**config.mk**
```make
export PLATFORM = asap7
export DESIGN_NAME = spi_config_rx
export DESIGN_NICKNAME = d
export VERILOG_FILES = /design/src/rtl/spi_config_rx_pkg.sv /design/src/rtl/spi_config_rx_sync_edge.sv /design/src/rtl/spi_config_rx.sv
export SDC_FILE = /design/constraint.sdc
export NUM_CORES = 1
export LEC_CHECK = 0
export BUFFER_PORTS_ARGS = -buffer_cell BUFx3_ASAP7_75t_R
export CAP_MARGIN = 20
export CORE_UTILIZATION = 51
export CORNER = TC
export CTS_BUF_LIST = BUFx16f_ASAP7_75t_R
export DETAILED_ROUTE_END_ITERATION = 12
export PLACE_DENSITY = 0.8
export SYNTH_ARGS = -nofsm -noshare
export SYNTH_HDL_FRONTEND = slang
export SYNTH_SLANG_ARGS = --single-unit
```
**constraint.sdc**
```tcl
# times in ps, capacitances in fF
create_clock -name clk -period 285 [get_ports clk]
set_input_delay 14.25 -clock clk [delete_from_list [all_inputs] [get_ports clk]]
set_output_delay 14.25 -clock clk [all_outputs]
set_load 5 [all_outputs]
```
**src/rtl/spi_config_rx_pkg.sv**
```systemverilog
// Shared constants and FSM encoding for the SPI register-write responder.
package spi_config_rx_pkg;

    localparam int FRAME_BITS = 16;
    localparam int ADDR_BITS  = 7;
    localparam int DATA_BITS  = 9;
    localparam int CNT_BITS   = 5;

    localparam int REG_ECHO_EN = 0;
    localparam int REG_DELAY   = 1;
    localparam int REG_GAIN    = 2;

    typedef enum logic [1:0] {
        WAIT_IDLE,
        IDLE,
        SHIFT,
        COMMIT
    } state_t;

endpackage

```
**src/rtl/spi_config_rx_sync_edge.sv**
```systemverilog
// Two-flop synchroniser with a third stage for single-cycle rise/fall pulses.
module sync_edge (
    input  logic clk,
    input  logic reset,
    input  logic d,
    output logic q,
    output logic rise,
    output logic fall
);

    logic s_p0, s_p1, s_p2;

    // Cleared to 0 so a chip select held low through reset never looks idle.
    always_ff @(posedge clk) begin
        if (reset) begin
            s_p0 <= 1'b0;
            s_p1 <= 1'b0;
            s_p2 <= 1'b0;
        end else begin
            s_p0 <= d;
            s_p1 <= s_p0;
            s_p2 <= s_p1;
        end
    end

    assign q    = s_p1;
    assign rise = s_p1 & ~s_p2;
    assign fall = ~s_p1 & s_p2;

endmodule

```
**src/rtl/spi_config_rx.sv**
```systemverilog
// SPI mode-0 responder writing 16-bit {addr, data} frames into a 9-bit register file.
// Optional readback on spi_miso is built when SPI_READBACK_EN is defined.
module spi_config_rx #(
    parameter int NUM_REGS   = 16,
    parameter int FRAME_BITS = spi_config_rx_pkg::FRAME_BITS
) (
    input  logic                                       clk,
    input  logic                                       reset,
    input  logic                                       spi_sck,
    input  logic                                       spi_mosi,
    input  logic                                       cs,
    output logic                                       spi_miso,
    output logic [NUM_REGS*spi_config_rx_pkg::DATA_BITS-1:0] regs,
    output logic                                       wr_valid,
    output logic [spi_config_rx_pkg::ADDR_BITS-1:0]    wr_addr,
    output logic [spi_config_rx_pkg::DATA_BITS-1:0]    wr_data,
    output logic                                       frame_err
);

    import spi_config_rx_pkg::*;

    logic sck_rise, sck_fall, sck_q_unused;
    logic cs_q, cs_rise, cs_fall;
    logic mosi_p0, mosi_p1;

    state_t state, state_nxt;
    logic [FRAME_BITS-1:0] shift;
    logic [CNT_BITS-1:0]   bitcnt;
    logic [ADDR_BITS-1:0]  addr;
    logic [DATA_BITS-1:0]  data;
    logic                  len_ok, addr_ok;

    sync_edge u_sck (.clk(clk), .reset(reset), .d(spi_sck), .q(sck_q_unused),
                     .rise(sck_rise), .fall(sck_fall));
    sync_edge u_cs  (.clk(clk), .reset(reset), .d(cs), .q(cs_q),
                     .rise(cs_rise), .fall(cs_fall));

    always_ff @(posedge clk) begin
        if (reset) begin
            mosi_p0 <= 1'b0;
            mosi_p1 <= 1'b0;
        end else begin
            mosi_p0 <= spi_mosi;
            mosi_p1 <= mosi_p0;
        end
    end

    assign addr    = shift[FRAME_BITS-1 -: ADDR_BITS];
    assign data    = shift[DATA_BITS-1:0];
    assign len_ok  = (bitcnt == CNT_BITS'(FRAME_BITS));
    assign addr_ok = ({1'b0, addr} < 8'(NUM_REGS));

    always_ff @(posedge clk) begin
        if (reset) state <= WAIT_IDLE;
        else       state <= state_nxt;
    end

    always_comb begin
        state_nxt = state;
        case (state)
            WAIT_IDLE: if (cs_q)    state_nxt = IDLE;
            IDLE:      if (cs_fall) state_nxt = SHIFT;
            SHIFT:     if (cs_rise) state_nxt = COMMIT;
            COMMIT:                 state_nxt = IDLE;
            default:                state_nxt = WAIT_IDLE;
        endcase
    end

    always_ff @(posedge clk) begin
        if (reset) begin
            shift     <= '0;
            bitcnt    <= '0;
            regs      <= '0;
            wr_valid  <= 1'b0;
            wr_addr   <= '0;
            wr_data   <= '0;
            frame_err <= 1'b0;
        end else begin
            wr_valid  <= 1'b0;
            frame_err <= 1'b0;
            case (state)
                IDLE: begin
                    if (cs_fall) begin
                        shift  <= '0;
                        bitcnt <= '0;
                    end
                end
                SHIFT: begin
                    if (sck_rise && !cs_q) begin
                        shift <= {shift[FRAME_BITS-2:0], mosi_p1};
                        if (bitcnt != '1) bitcnt <= bitcnt + 1'b1;
                    end
                end
                COMMIT: begin
                    if (len_ok && addr_ok) begin
                        for (int i = 0; i < NUM_REGS; i++)
                            if (int'(addr) == i) regs[i*DATA_BITS +: DATA_BITS] <= data;
                        wr_addr  <= addr;
                        wr_data  <= data;
                        wr_valid <= 1'b1;
                    end else begin
                        frame_err <= 1'b1;
                    end
                end
                default: ;
            endcase
        end
    end

`ifdef SPI_READBACK_EN
    localparam int RB_BITS = ADDR_BITS + DATA_BITS;

    logic [RB_BITS-1:0]   rb;
    logic [DATA_BITS-1:0] rd_val;
    logic                 miso_r;

    always_comb begin
        rd_val = '0;
        for (int i = 0; i < NUM_REGS; i++)
            if (int'(wr_addr) == i) rd_val = regs[i*DATA_BITS +: DATA_BITS];
    end

    // Current output bit is kept at rb's MSB; shift on each synced sck fall.
    always_ff @(posedge clk) begin
        if (reset) begin
            rb     <= '0;
            miso_r <= 1'b0;
        end else if (state == IDLE && cs_fall) begin
            rb     <= {wr_addr, rd_val};
            miso_r <= wr_addr[ADDR_BITS-1];
        end else if (cs_q) begin
            miso_r <= 1'b0;
        end else if (sck_fall) begin
            rb     <= {rb[RB_BITS-2:0], 1'b0};
            miso_r <= rb[RB_BITS-2];
        end
    end

    assign spi_miso = miso_r;
`else
    logic sck_fall_unused;
    assign sck_fall_unused = sck_fall;
    assign spi_miso        = 1'b0;
`endif

endmodule

```
**asap7_excerpts/config.mk**
```make
# Excerpt of asap7/config.mk
# A value set with ?= is a default, which the design's own settings replace.
export DONT_USE_CELLS          = *x1p*_ASAP7* *xp*_ASAP7*
export DONT_USE_CELLS          += SDF* ICG*
export MIN_ROUTING_LAYER       ?= M2
export MIN_CLK_ROUTING_LAYER   ?= M4
export MAX_ROUTING_LAYER       ?= M7
```
**asap7_excerpts/tech.lef**
```lef
# Excerpt of asap7/lef/asap7_tech_1x_201209.lef
LAYER M2
  TYPE ROUTING ;
  DIRECTION HORIZONTAL ;
  WIDTH 0.018 ;
  PITCH 0.045 0.036 ;
END M2
LAYER M3
  TYPE ROUTING ;
  DIRECTION VERTICAL ;
  PITCH 0.036 ;
  WIDTH 0.018 ;
END M3
LAYER M4
  TYPE ROUTING ;
  DIRECTION HORIZONTAL ;
  PITCH 0.048 ;
  WIDTH 0.024 ;
END M4
LAYER M5
  TYPE ROUTING ;
  DIRECTION VERTICAL ;
  PITCH 0.048 ;
  WIDTH 0.024 ;
END M5
LAYER M6
  TYPE ROUTING ;
  DIRECTION HORIZONTAL ;
  PITCH 0.064 ;
  WIDTH 0.032 ;
END M6
LAYER M7
  TYPE ROUTING ;
  DIRECTION VERTICAL ;
  PITCH 0.064 ;
  WIDTH 0.032 ;
  TYPE ROUTING ;
  DIRECTION VERTICAL ;
END M7
# Excerpt of asap7/lef/asap7sc7p5t_28_R_1x_220121a.lef
SITE asap7sc7p5t
  CLASS CORE ;
  SIZE 0.054 BY 0.270 ;
END asap7sc7p5t
```
**asap7_excerpts/setRC.tcl**
```tcl
# Excerpt of asap7/setRC.tcl
# kohm/um and fF/um, for estimates until the routed wires are extracted.
set_layer_rc -layer M2 -resistance 4.62311E-02 -capacitance 1.84542E-01
set_layer_rc -layer M3 -resistance 3.63251E-02 -capacitance 1.53955E-01
set_layer_rc -layer M4 -resistance 2.03083E-02 -capacitance 1.89434E-01
set_layer_rc -layer M5 -resistance 1.93005E-02 -capacitance 1.71593E-01
set_layer_rc -layer M6 -resistance 1.18619E-02 -capacitance 1.76146E-01
set_layer_rc -layer M7 -resistance 1.25311E-02 -capacitance 1.47030E-01
set_wire_rc -signal -resistance 3.23151E-02 -capacitance 1.73323E-01
set_wire_rc -clock -resistance 5.13971E-02 -capacitance 1.44549E-01
```
**asap7_excerpts/cells.lib**
```liberty
/* Parts of the Liberty data used for synthesis and timing (excerpt, values as in the source).
   Cells: for some kinds of gate, the type with the most instances after synthesis (run 1). It also
   covers part of the worst setup path after synthesis (run 1). Delay tables are given for some arcs
   of that path. All files have the units and conditions of the first. Other cells, attributes and
   tables are omitted. */
/* asap7/lib/NLDM/asap7sc7p5t_INVBUF_RVT_TT_nldm_220122.lib.gz */
library (asap7sc7p5t_INVBUF_RVT_TT_nldm_211120) {
  delay_model : table_lookup;
  capacitive_load_unit (1,ff);
  leakage_power_unit : "1pW";
  time_unit : "1ps";
  voltage_unit : "1V";
  input_threshold_pct_fall : 50;
  input_threshold_pct_rise : 50;
  nom_temperature : 25;
  nom_voltage : 0.7;
  output_threshold_pct_fall : 50;
  output_threshold_pct_rise : 50;
  slew_lower_threshold_pct_fall : 10;
  slew_lower_threshold_pct_rise : 10;
  slew_upper_threshold_pct_fall : 90;
  slew_upper_threshold_pct_rise : 90;
  operating_conditions (PVT_0P7V_25C) {
    process : 1;
    temperature : 25;
    voltage : 0.7;
  }
  cell (BUFx2_ASAP7_75t_R) {
    area : 0.0729;
    leakage_power () {
      value : 136.426;
    }
    pin (Y) {
      direction : output;
      function : "A";
    }
    pin (A) {
      direction : input;
      capacitance : 0.534279;
    }
  }
  cell (INVx1_ASAP7_75t_R) {
    area : 0.04374;
    leakage_power () {
      value : 51.1588;
    }
    pin (Y) {
      direction : output;
      function : "!A";
    }
    pin (A) {
      direction : input;
      capacitance : 0.619928;
    }
  }
}
/* asap7/lib/NLDM/asap7sc7p5t_OA_RVT_TT_nldm_211120.lib.gz */
library (asap7sc7p5t_OA_RVT_TT_nldm_211120) {
  cell (OA211x2_ASAP7_75t_R) {
    area : 0.11664;
    leakage_power () {
      value : 158.446;
    }
    pin (Y) {
      direction : output;
      function : "(A1 * B * C) + (A2 * B * C)";
    }
    pin (A1) {
      direction : input;
      capacitance : 0.488092;
    }
    pin (A2) {
      direction : input;
      capacitance : 0.516908;
    }
    pin (B) {
      direction : input;
      capacitance : 0.393812;
    }
    pin (C) {
      direction : input;
      capacitance : 0.404454;
    }
  }
}
/* asap7/lib/NLDM/asap7sc7p5t_SEQ_RVT_TT_nldm_220123.lib */
library (asap7sc7p5t_SEQ_RVT_TT_nldm_220123) {
  lu_table_template (delay_template_7x7) {
    variable_1 : input_net_transition;
    variable_2 : total_output_net_capacitance;
  }
  cell (DFFHQNx1_ASAP7_75t_R) {
    area : 0.2916;
    leakage_power () {
      value : 229.737;
    }
    pin (QN) {
      direction : output;
      function : "IQN";
      timing () {
        related_pin : "CLK";
        timing_sense : non_unate;
        timing_type : rising_edge;
        cell_fall (delay_template_7x7) {
          index_1 ("5, 10, 20, 40, 80, 160, 320");
          index_2 ("0.72, 1.44, 2.88, 5.76, 11.52, 23.04, 46.08");
          values ( \
            "45.3965, 50.6291, 58.9449, 71.3712, 92.0028, 130.155, 205.035", \
            "47.1353, 52.3665, 60.6831, 73.1098, 93.7363, 131.906, 206.78", \
            "50.4067, 55.6394, 63.9543, 76.3841, 97.0178, 135.181, 210.049", \
            "56.0443, 61.2689, 69.5821, 82.014, 102.663, 140.816, 215.688", \
            "63.7522, 69.0054, 77.3232, 89.7627, 110.403, 148.556, 223.446", \
            "74.2208, 79.4393, 87.7537, 100.194, 120.85, 159.017, 233.905", \
            "88.24, 93.4425, 101.744, 114.199, 134.848, 173.039, 247.907" \
          );
        }
      }
    }
    pin (CLK) {
      direction : input;
      capacitance : 0.474736;
    }
    pin (D) {
      direction : input;
      capacitance : 0.558822;
    }
    ff (IQN,IQNN) {
      clocked_on : "CLK";
      next_state : "!D";
    }
  }
}
/* asap7/lib/NLDM/asap7sc7p5t_SIMPLE_RVT_TT_nldm_211120.lib.gz */
library (asap7sc7p5t_SIMPLE_RVT_TT_nldm_211120) {
  lu_table_template (delay_template_7x7_x1) {
    variable_1 : input_net_transition;
    variable_2 : total_output_net_capacitance;
  }
  cell (AND3x1_ASAP7_75t_R) {
    area : 0.08748;
    pin (Y) {
      direction : output;
      function : "(A * B * C)";
      timing () {
        related_pin : "B";
        timing_sense : positive_unate;
        timing_type : combinational;
        cell_rise (delay_template_7x7_x1) {
          index_1 ("5, 10, 20, 40, 80, 160, 320");
          index_2 ("0.72, 1.44, 2.88, 5.76, 11.52, 23.04, 46.08");
          values ( \
            "22.9573, 26.7061, 33.1734, 44.982, 67.8443, 113.285, 204.001", \
            "24.1001, 27.8392, 34.2918, 46.1185, 68.9829, 114.424, 205.138", \
            "26.3619, 30.0796, 36.5231, 48.3377, 71.2109, 116.645, 207.375", \
            "30.2558, 34.1009, 40.6426, 52.5282, 75.4107, 120.863, 211.598", \
            "36.0929, 39.9638, 46.6283, 58.6928, 81.8073, 127.282, 218.033", \
            "44.0733, 48.1499, 54.9234, 67.0659, 90.2441, 136.11, 226.82", \
            "55.2132, 59.7234, 66.812, 79.244, 102.313, 148.075, 239.221" \
          );
        }
      }
    }
    pin (A) {
      direction : input;
      capacitance : 0.589755;
    }
    pin (B) {
      direction : input;
      capacitance : 0.553015;
    }
    pin (C) {
      direction : input;
      capacitance : 0.55229;
    }
  }
  cell (NAND2x1_ASAP7_75t_R) {
    area : 0.08748;
    leakage_power () {
      value : 91.2355;
    }
    pin (Y) {
      direction : output;
      function : "(!A) + (!B)";
    }
    pin (A) {
      direction : input;
      capacitance : 0.990183;
    }
    pin (B) {
      direction : input;
      capacitance : 0.990331;
    }
  }
  cell (NOR2x1_ASAP7_75t_R) {
    area : 0.08748;
    pin (Y) {
      direction : output;
      function : "(!A * !B)";
      timing () {
        related_pin : "A";
        timing_sense : negative_unate;
        timing_type : combinational;
        cell_rise (delay_template_7x7_x1) {
          index_1 ("5, 10, 20, 40, 80, 160, 320");
          index_2 ("0.72, 1.44, 2.88, 5.76, 11.52, 23.04, 46.08");
          values ( \
            "9.49606, 12.3667, 18.0219, 29.2492, 51.6506, 96.4158, 185.878", \
            "11.0345, 13.9278, 19.6124, 30.8605, 53.2708, 98.0424, 187.542", \
            "13.4771, 16.6966, 22.4117, 33.688, 56.1423, 100.93, 190.424", \
            "16.7342, 20.6124, 27.3509, 39.1046, 61.6119, 106.296, 196.011", \
            "20.8504, 25.9927, 34.468, 48.3573, 72.3288, 116.989, 206.751", \
            "25.2769, 32.434, 43.7216, 61.7229, 90.5384, 138.6, 228.136", \
            "29.8446, 39.6717, 55.2448, 79.5158, 115.908, 174.668, 271.132" \
          );
        }
      }
    }
    pin (A) {
      direction : input;
      capacitance : 1.00136;
    }
    pin (B) {
      direction : input;
      capacitance : 1.01718;
    }
  }
}
```
---- Use of the excerpt's cells after synthesis (run 1) ----
instances and area
  library cell      count  area (µm²)
  DFFHQNx1          193    56.279
  INVx1             186    8.136
  OA211x2           132    15.396
  NAND2x1           120    10.498
  BUFx2             45     3.280
  AND3x1            17     1.487
  NOR2x1            7      0.612
  other types (23)  182    20.718
  total             882    116.407

---- Cell delays on the worst setup path before layout (run 1) ----
OpenSTA, ideal clock, no wires.
launch
  path kind ............................... reg2reg
  launch clock arrival .................... 0.0 ps
arc by arc
  library cell  pins       transitions   slew at the input (ps)  fanout  load capacitance (fF)  cell delay (ps)
  DFFHQNx1      CLK to QN  rise to fall  0.0                     7       4.74                   65.2
  NOR2x1        A to Y     fall to rise  46.7                    2       1.09                   19.5
  BUFx2         A to Y     rise to rise  21.5                    10      5.94                   32.3
  AND3x1        C to Y     rise to rise  29.8                    4       3.32                   39.5
  AND3x1        B to Y     rise to rise  35.1                    1       0.63                   28.8
  BUFx3         A to Y     rise to rise  12.8                    9       8.54                   28.4
  BUFx3         A to Y     rise to rise  29.0                    10      5.64                   29.2
  NAND2x1       B to Y     rise to fall  21.0                    1       0.39                   9.0
  OA211x2       B to Y     fall to fall  10.7                    1       0.56                   34.6
at the end point
  arrival ................................. 286.6 ps
  required time ........................... 278.2 ps
  slack ................................... -8.4 ps

==> flow_summary_export.csv, run 1 <==
group,metric,value,unit
outcome,status,"completed",
grt,grt_max_degree,62,
place,port-buffer-count,166,
layout,regArea,56.3,µm²
sta,hold_viol_final,0,
sta,tns,0,ps
grt,grt-ovfl-total,0,
clock_tree,clk_root_buffer_cell,"BUFx16f",
grt,grt_util_all_layers,0.0988,
hold_path,hold_end,"mosi_p0",
pwr,p_per_area,12400,nW/µm²
detailed_routing,num_vias,8123,
place,routabilityCongestion,0.558,
layout,num-fill-cells,1067,
logic_synthesis,syn_area,116,µm²
worst_setup_path,cp_data_arrival_time,326,ps
logic_synthesis,synthCells,882,
logic_synthesis,syn_avg_cell_area,0.132,µm²
sta,period_minus_slack,274,ps
detailed_routing,drt-wirelength-per-cell,2.06,µm
detailed_routing,vias_per_cell,6.93,
grt,grt_pass1_wl,3760,µm
pwr,p_leak,165,nW
flow_run,drv_cap,0,
hold_path,hold_class,"input pin to register",
die,core,224,µm²
clock_tree,clockBufferDepth,2,
logic_synthesis,synthTopCellsByArea,"DFFHQNx1 (48%), OA211x2 (13%), NAND2x1 (9.0%)",
hold_path,whs_path_depth,4,
sta,final_max_slew_viol_count,0,
layout,layout_commonest_cell,"BUFx3",
sta,rsz0062_at_grt,"no",
die,io_pins,168,
die,initial_utilization,0.520,
layout,layout_common_cells,"BUFx3 (196), DFFHQNx1 (193), INVx1 (186)",
logic_synthesis,synth_seq_area_share,0.483,
sta,tightest_slew,139,ps
logic_synthesis,yosys.area.top_type_share,0.483,
place,dp.cells,1129,
clock_tree,cts.sinks,193,
logic_synthesis,synth_top_area_cell,"DFFHQNx1",
sta,finClkSkew,8.25,ps
clock_tree,cts_tree,"built",
logic_synthesis,yosysWarnings,1,
worst_setup_path,timing.rr.end,"regs[58]",
pwr,max-vdd-ir-drop,6.70,mV
sta,fin_crit_sh,0.961,
hold_path,worstHoldStart,"spi_mosi",
layout,antenna_cells,0,
clock_tree,clock_latency,62,ps
sta,fmax,3.65,GHz
sta,finalSetupViolations,0,
die,fp-row-count,55,
worst_setup_path,cp_max_fo,18,
worst_setup_path,r2r_cells,6,
grt,grt_pass1_vias,7288,
sta,slew-limit-headroom,0.566,
logic_synthesis,syn-num-nets,887,
worst_setup_path,r2r_setup_slack,11,ps
layout,multi_input_area,45.4,µm²
logic_synthesis,synth_cell_types,30,
layout,nNetsFinal,1054,
logic_synthesis,ys_ff_latch,193,
logic_synthesis,synth_ff_type,"DFFHQNx1",
worst_setup_path,worstPathRequired,337,ps
place,place_hpwl,1680,µm
layout,stdcell_count,1172,
worst_setup_path,critPathKind,"register to register",
detailed_routing,dr.pass1.iters,4,
layout,drive_above_1_share,0.404,
detailed_routing,routed_wl,2420,µm
layout,synthToLayoutAreaGrowth,21.8,%
die,die_y,17.1,µm
die,dieArea,293,µm²
worst_setup_path,worst_setup_path_end_kind,"register",
clock_tree,cts-htree-levels,4,
clock_tree,clk_pin_slew,17,ps
logic_synthesis,async_reset_ff_frac,0,
worst_setup_path,reg2reg_from,"state[1]",
worst_setup_path,start_kind,"register",
pwr,p_total,1.76,mW
detailed_routing,drc,0,
detailed_routing,drt-initial-drc-count,296,
clock_tree,numCtsBuffers,17,
die,die_w,17.1,µm
detailed_routing,ant_nets,0,
-- critical path, stage by stage, from the launching register on --
cell	delay [ps]
DFFHQNx1	67
NOR2x1	38
AND3x1	45
AND3x1	33
BUFx6f	26
NAND2x1	12
OA211x2	36
-- state kept, by name (all words and copies together) (netlist names) --
name        cells
regs          144
shift          16
wr_data         9
wr_addr         7
bitcnt          5
state           2
frame_err       1
mosi_p0         1
mosi_p1         1
u_cs.q          1
u_cs.s_p0       1
u_cs.s_p2       1
u_sck.q         1
u_sck.s_p0      1
u_sck.s_p2      1
wr_valid        1
-- cell usage after synthesis, types with 3 or more instances --
library cell,count
AND2x2,26
AND3x1,17
AND3x4,4
AND4x1,5
AO21x1,15
AO32x1,12
BUFx12f,9
BUFx2,45
BUFx3,12
DFFHQNx1,193
INVx1,186
NAND2x1,120
NAND3x1,3
NOR2x1,7
OA211x2,132
OA21x2,3
OAI21x1,31
OAI22x1,4
OR2x2,11
OR3x1,31
OR4x1,3
-- worst max-delay path by stage --
stage	start	end	slack, ps	cells after the start
floorplan	state[0]	regs[52]	0.1	8
global placement	shift[14]	regs[106]	3	6
detailed placement	bitcnt[3]	regs[104]	-0.09	6
CTS	bitcnt[3]	regs[104]	2	6
global route	bitcnt[3]	regs[46]	1	6
finish	state[1]	regs[58]	11	6
-- cell type report --
cell class | instances | area share
Tie cell | 1 | 0.000308
Multi-Input combinational cell | 436 | 0.320
Sequential cell | 193 | 0.397
Timing Repair Buffer | 214 | 0.136
Clock inverter | 9 | 0.0146
Clock buffer | 23 | 0.0520
Tap cell | 110 | 0.0226
Inverter | 186 | 0.0576
-- timing repair --
item | in CTS | in global routing
hold endpoints to repair | 3 | 0
gates resized for setup | 1 | 1
pin swaps | 0 | 2
cloned | 0 | 3
setup endpoints to repair | 18 | 43
setup buffers | 1 | 1
hold buffers | 6 | 0
-- report_power, final --
part	switching (mW)	internal [mW]	total [mW]
combinational	0.0145	0.00574	0.0203
sequential	0.000952	0.808	0.809
clock	0.357	0.572	0.930
-- logic make-up after synthesis --
logic type	after synthesis	share of synthesized area
flops	193	0.483
buf+inv	255	0.130
simple gates	233	0.188
other cells	1	0.000376
compound gates	200	0.198
-- metal layers --
metal,GRT usage,share of wire,wire length [µm]
M2,0.229,0.39,937
M7,0,0,0
M4,0.0290,0.084,203
M3,0.197,0.50,1200
M5,0.0271,0.031,75
M6,0,0,0
-- stage by stage --
| stage | worst slack, ps | area, µm² | util | hold WS, ps |
|---|---|---|---|---|
| 2_1_floorplan | 0.125 | 116 | - | 20.3 |
| 3_3_place_gp | 3.41 | 131 | 0.587 | 35.9 |
| 3_5_place_dp | -0.0912 | 131 | 0.587 | 35.8 |
| 4_1_cts | 1.91 | 141 | 0.631 | 0.00130 |
| 5_1_grt | 1.24 | 142 | 0.634 | 2.16 |
| 6_report | 11.1 | 142 | 0.634 | 3.38 |
Note: power is estimated with default switching activity, not from simulation.
==> run 2, diff against run 1 <==
- ABC_AREA: unset -> 1
- CORE_UTILIZATION: 51 -> 52
==> run 2 against run 1 <==
  * Worst hold slack gained 7.3 ps
  * Clock power fell by 10%
  * Non-clock buffer count increased by 25
  * Critical path depth increased by 1
  * Total power down 4.4%
  * Sequential power about the same
  * Maximum frequency down 1.6%
  * Final cell count increased by 16%
  * Global-route usage rose by 0.95 points
  * Combinational power rose by 71%
==> flow_summary_export.csv, run 2 <==
group,metric,value,unit
logic_synthesis,synth_commonest_cells,"INVx1 (195), DFFHQNx1 (193), NAND3x1 (152)",
layout,num-fill-cells,1333,
pwr,p_total,1.68,mW
sta,hold_viol_final,0,
sta,slew-limit-headroom,0.461,
worst_setup_path,r2r_setup_slack,7,ps
grt,grt_pass1_wl,4790,µm
pwr,max-vdd-ir-drop,6.48,mV
logic_synthesis,syn_avg_cell_area,0.136,µm²
layout,regMostFlops,"regs",
hold_path,hold_class,"input pin to register",
layout,antenna_cells,0,
logic_synthesis,yosys.area.top_type_share,0.388,
detailed_routing,drt-initial-drc-count,185,
sta,final_max_slew_viol_count,0,
logic_synthesis,syn_area,145,µm²
layout,drive_above_1_share,0.272,
sta,tightest_slew,173,ps
logic_synthesis,synthTopCellsByArea,"DFFHQNx1 (39%), NAND3x1 (17%), AOI21x1 (12%)",
grt,grt_pass1_vias,8750,
logic_synthesis,synth_seq_area_share,0.388,
logic_synthesis,yosysWarnings,1,
layout,nNetsFinal,1235,
layout,largest_reg_flops,144,
sta,finalSetupViolations,0,
layout,layout_common_cells,"BUFx3 (200), DFFHQNx1 (193), INVx1 (192)",
pwr,p_leak,174,nW
worst_setup_path,path_buf_inv,1,
sta,tns,0,ps
detailed_routing,num_vias,9890,
detailed_routing,drc,0,
worst_setup_path,slowest_delay,65,ps
logic_synthesis,synth_ff_type,"DFFHQNx1",
die,die_y,18.7,µm
worst_setup_path,cp_max_fo,27,
logic_synthesis,syn-num-nets,1067,
clock_tree,clk_root_buffer_cell,"BUFx16f",
logic_synthesis,ys_ff_latch,193,
place,port-buffer-count,166,
worst_setup_path,start_kind,"register",
layout,synthToLayoutAreaGrowth,17.8,%
detailed_routing,vias_per_cell,7.26,
grt,grt-ovfl-total,0,
worst_setup_path,critPathKind,"register to register",
clock_tree,cts.sinks,193,
clock_tree,clockBufferDepth,2,
clock_tree,cts-htree-levels,4,
grt,grt_max_degree,71,
sta,fin_crit_sh,0.977,
worst_setup_path,critPathSlowestCell,"DFFHQNx1",
sta,period_minus_slack,278,ps
logic_synthesis,yosys.cell_count.top_type,"INVx1",
detailed_routing,ant_nets,0,
die,die_w,18.7,µm
detailed_routing,drt-wirelength-per-cell,2.25,µm
clock_tree,cts_tree,"built",
sta,rsz0062_at_grt,"no",
logic_synthesis,synth_cell_types,21,
place,routabilityCongestion,0.558,
outcome,status,"completed",
detailed_routing,dr.pass1.iters,4,
die,initial_utilization,0.529,
worst_setup_path,worstPathRequired,331,ps
sta,fmax,3.59,GHz
logic_synthesis,async_reset_ff_frac,0,
die,fp-row-count,61,
detailed_routing,routed_wl,3060,µm
worst_setup_path,path_cells,"NAND2x1, NOR2x1, NAND3x2, NOR2x2, BUFx6f, NAND3x1, AOI21x1",
grt,grt_util_all_layers,0.108,
die,io_pins,168,
clock_tree,clk_pin_slew,15,ps
worst_setup_path,worst_setup_path_end_kind,"register",
layout,layout_commonest_cell,"BUFx3",
pwr,p_per_area,9860,nW/µm²
logic_synthesis,synthCells,1062,
sta,finClkSkew,12.8,ps
place,place_hpwl,2110,µm
die,dieArea,349,µm²
die,core,274,µm²
flow_run,drv_cap,0,
layout,reg_top3,"regs x144, shift x16, wr_data x9",
worst_setup_path,cp_data_arrival_time,325,ps
clock_tree,numCtsBuffers,17,
logic_synthesis,synth_top_area_cell,"DFFHQNx1",
worst_setup_path,cp_top_family,"simple AND/OR/NAND/NOR gates",
clock_tree,clock_latency,66,ps
[run 2: cell types whose count changed after synthesis, sizes merged, moves of 18 or more]
| cell | delta |
|---|---|
| NAND2 | -110 |
| NOR2 | +52 |
| OR3 | -31 |
| NAND3 | +148 |
| AND2 | -18 |
| BUF | +21 |
| OA21 | +41 |
| OA211 | -131 |
| OAI21 | +115 |
| AOI21 | +148 |
[run 2: report_power, final]
| group | internal (mW) | total, mW | switching, mW |
|---|---|---|---|
| Clock | 0.495 | 0.837 | 0.342 |
| Sequential | 0.808 | 0.810 | 0.00155 |
| Combinational | 0.0103 | 0.0348 | 0.0245 |
| Total | 1.31 | 1.68 | 0.368 |
[run 2: path summary, 6_finish.rpt]
check                                from       end  cells past startpoint
worst min register to register  u_cs.s_p0    u_cs.q                      1
worst max-delay path            shift[13]  regs[30]                      7
worst min-delay path                reset  wr_valid                      4
worst max register to register  shift[13]  regs[30]                      7
[run 2: layer usage]
metal,vias to the layer above,track usage,wire [µm]
M1,3746,-,-
M5,0,0.0263,96
M6,0,0,0
M7,-,0,0
M4,102,0.0293,363
M2,5411,0.267,1150
M3,631,0.208,1450
[run 2: cell type report]
cell class / count / area, µm² / area share
timing repair buffer: 239 / 22.5 / 0.132
tie: 1 / 0.0437 / 0.000256
clock inverter: 10 / 1.06 / 0.00624
tap: 122 / 3.56 / 0.0209
clock buffer: 20 / 6.42 / 0.0376
sequential: 193 / 56.3 / 0.330
multi-input combinational: 581 / 72.0 / 0.422
inverter: 197 / 8.70 / 0.0510
[run 2: logic make-up after synthesis]
group	synth area share
AND/OR/NAND/NOR	0.224
AO/OA/AOI/OAI	0.273
buffers and inverters	0.115
flip-flops	0.388
other	0.000302
[run 2: worst reg2reg max path, stage delays in order, from the launching register on]
cell and delay (ps):
DFFHQNx1 65, NAND2x1 23, NOR2x1 21, NAND3x2 35, NOR2x2 21, BUFx6f 36, NAND3x1 42, AOI21x1 14
[run 2: repair_timing]
item,4_1_cts,5_1_grt
endpoints found under the hold margin,33,4
setup buffers,0,3
endpoints found under the setup margin,13,34
pin swaps,0,1
resized for setup,1,1
hold buffers,8,4
[run 2: metrics by stage]
stage                util  std cells  worst slack [ps]  instance area (µm²)  hold slack [ps]
floorplan               -       1062             0.676                  145             21.3
global placement    0.591       1318              5.97                  162             37.0
detailed placement  0.591       1318              4.25                  162             37.1
CTS                 0.621       1356              10.8                  170             1.38
global route        0.623       1363             0.667                  171             13.6
finish              0.623       1363              6.63                  171             10.7
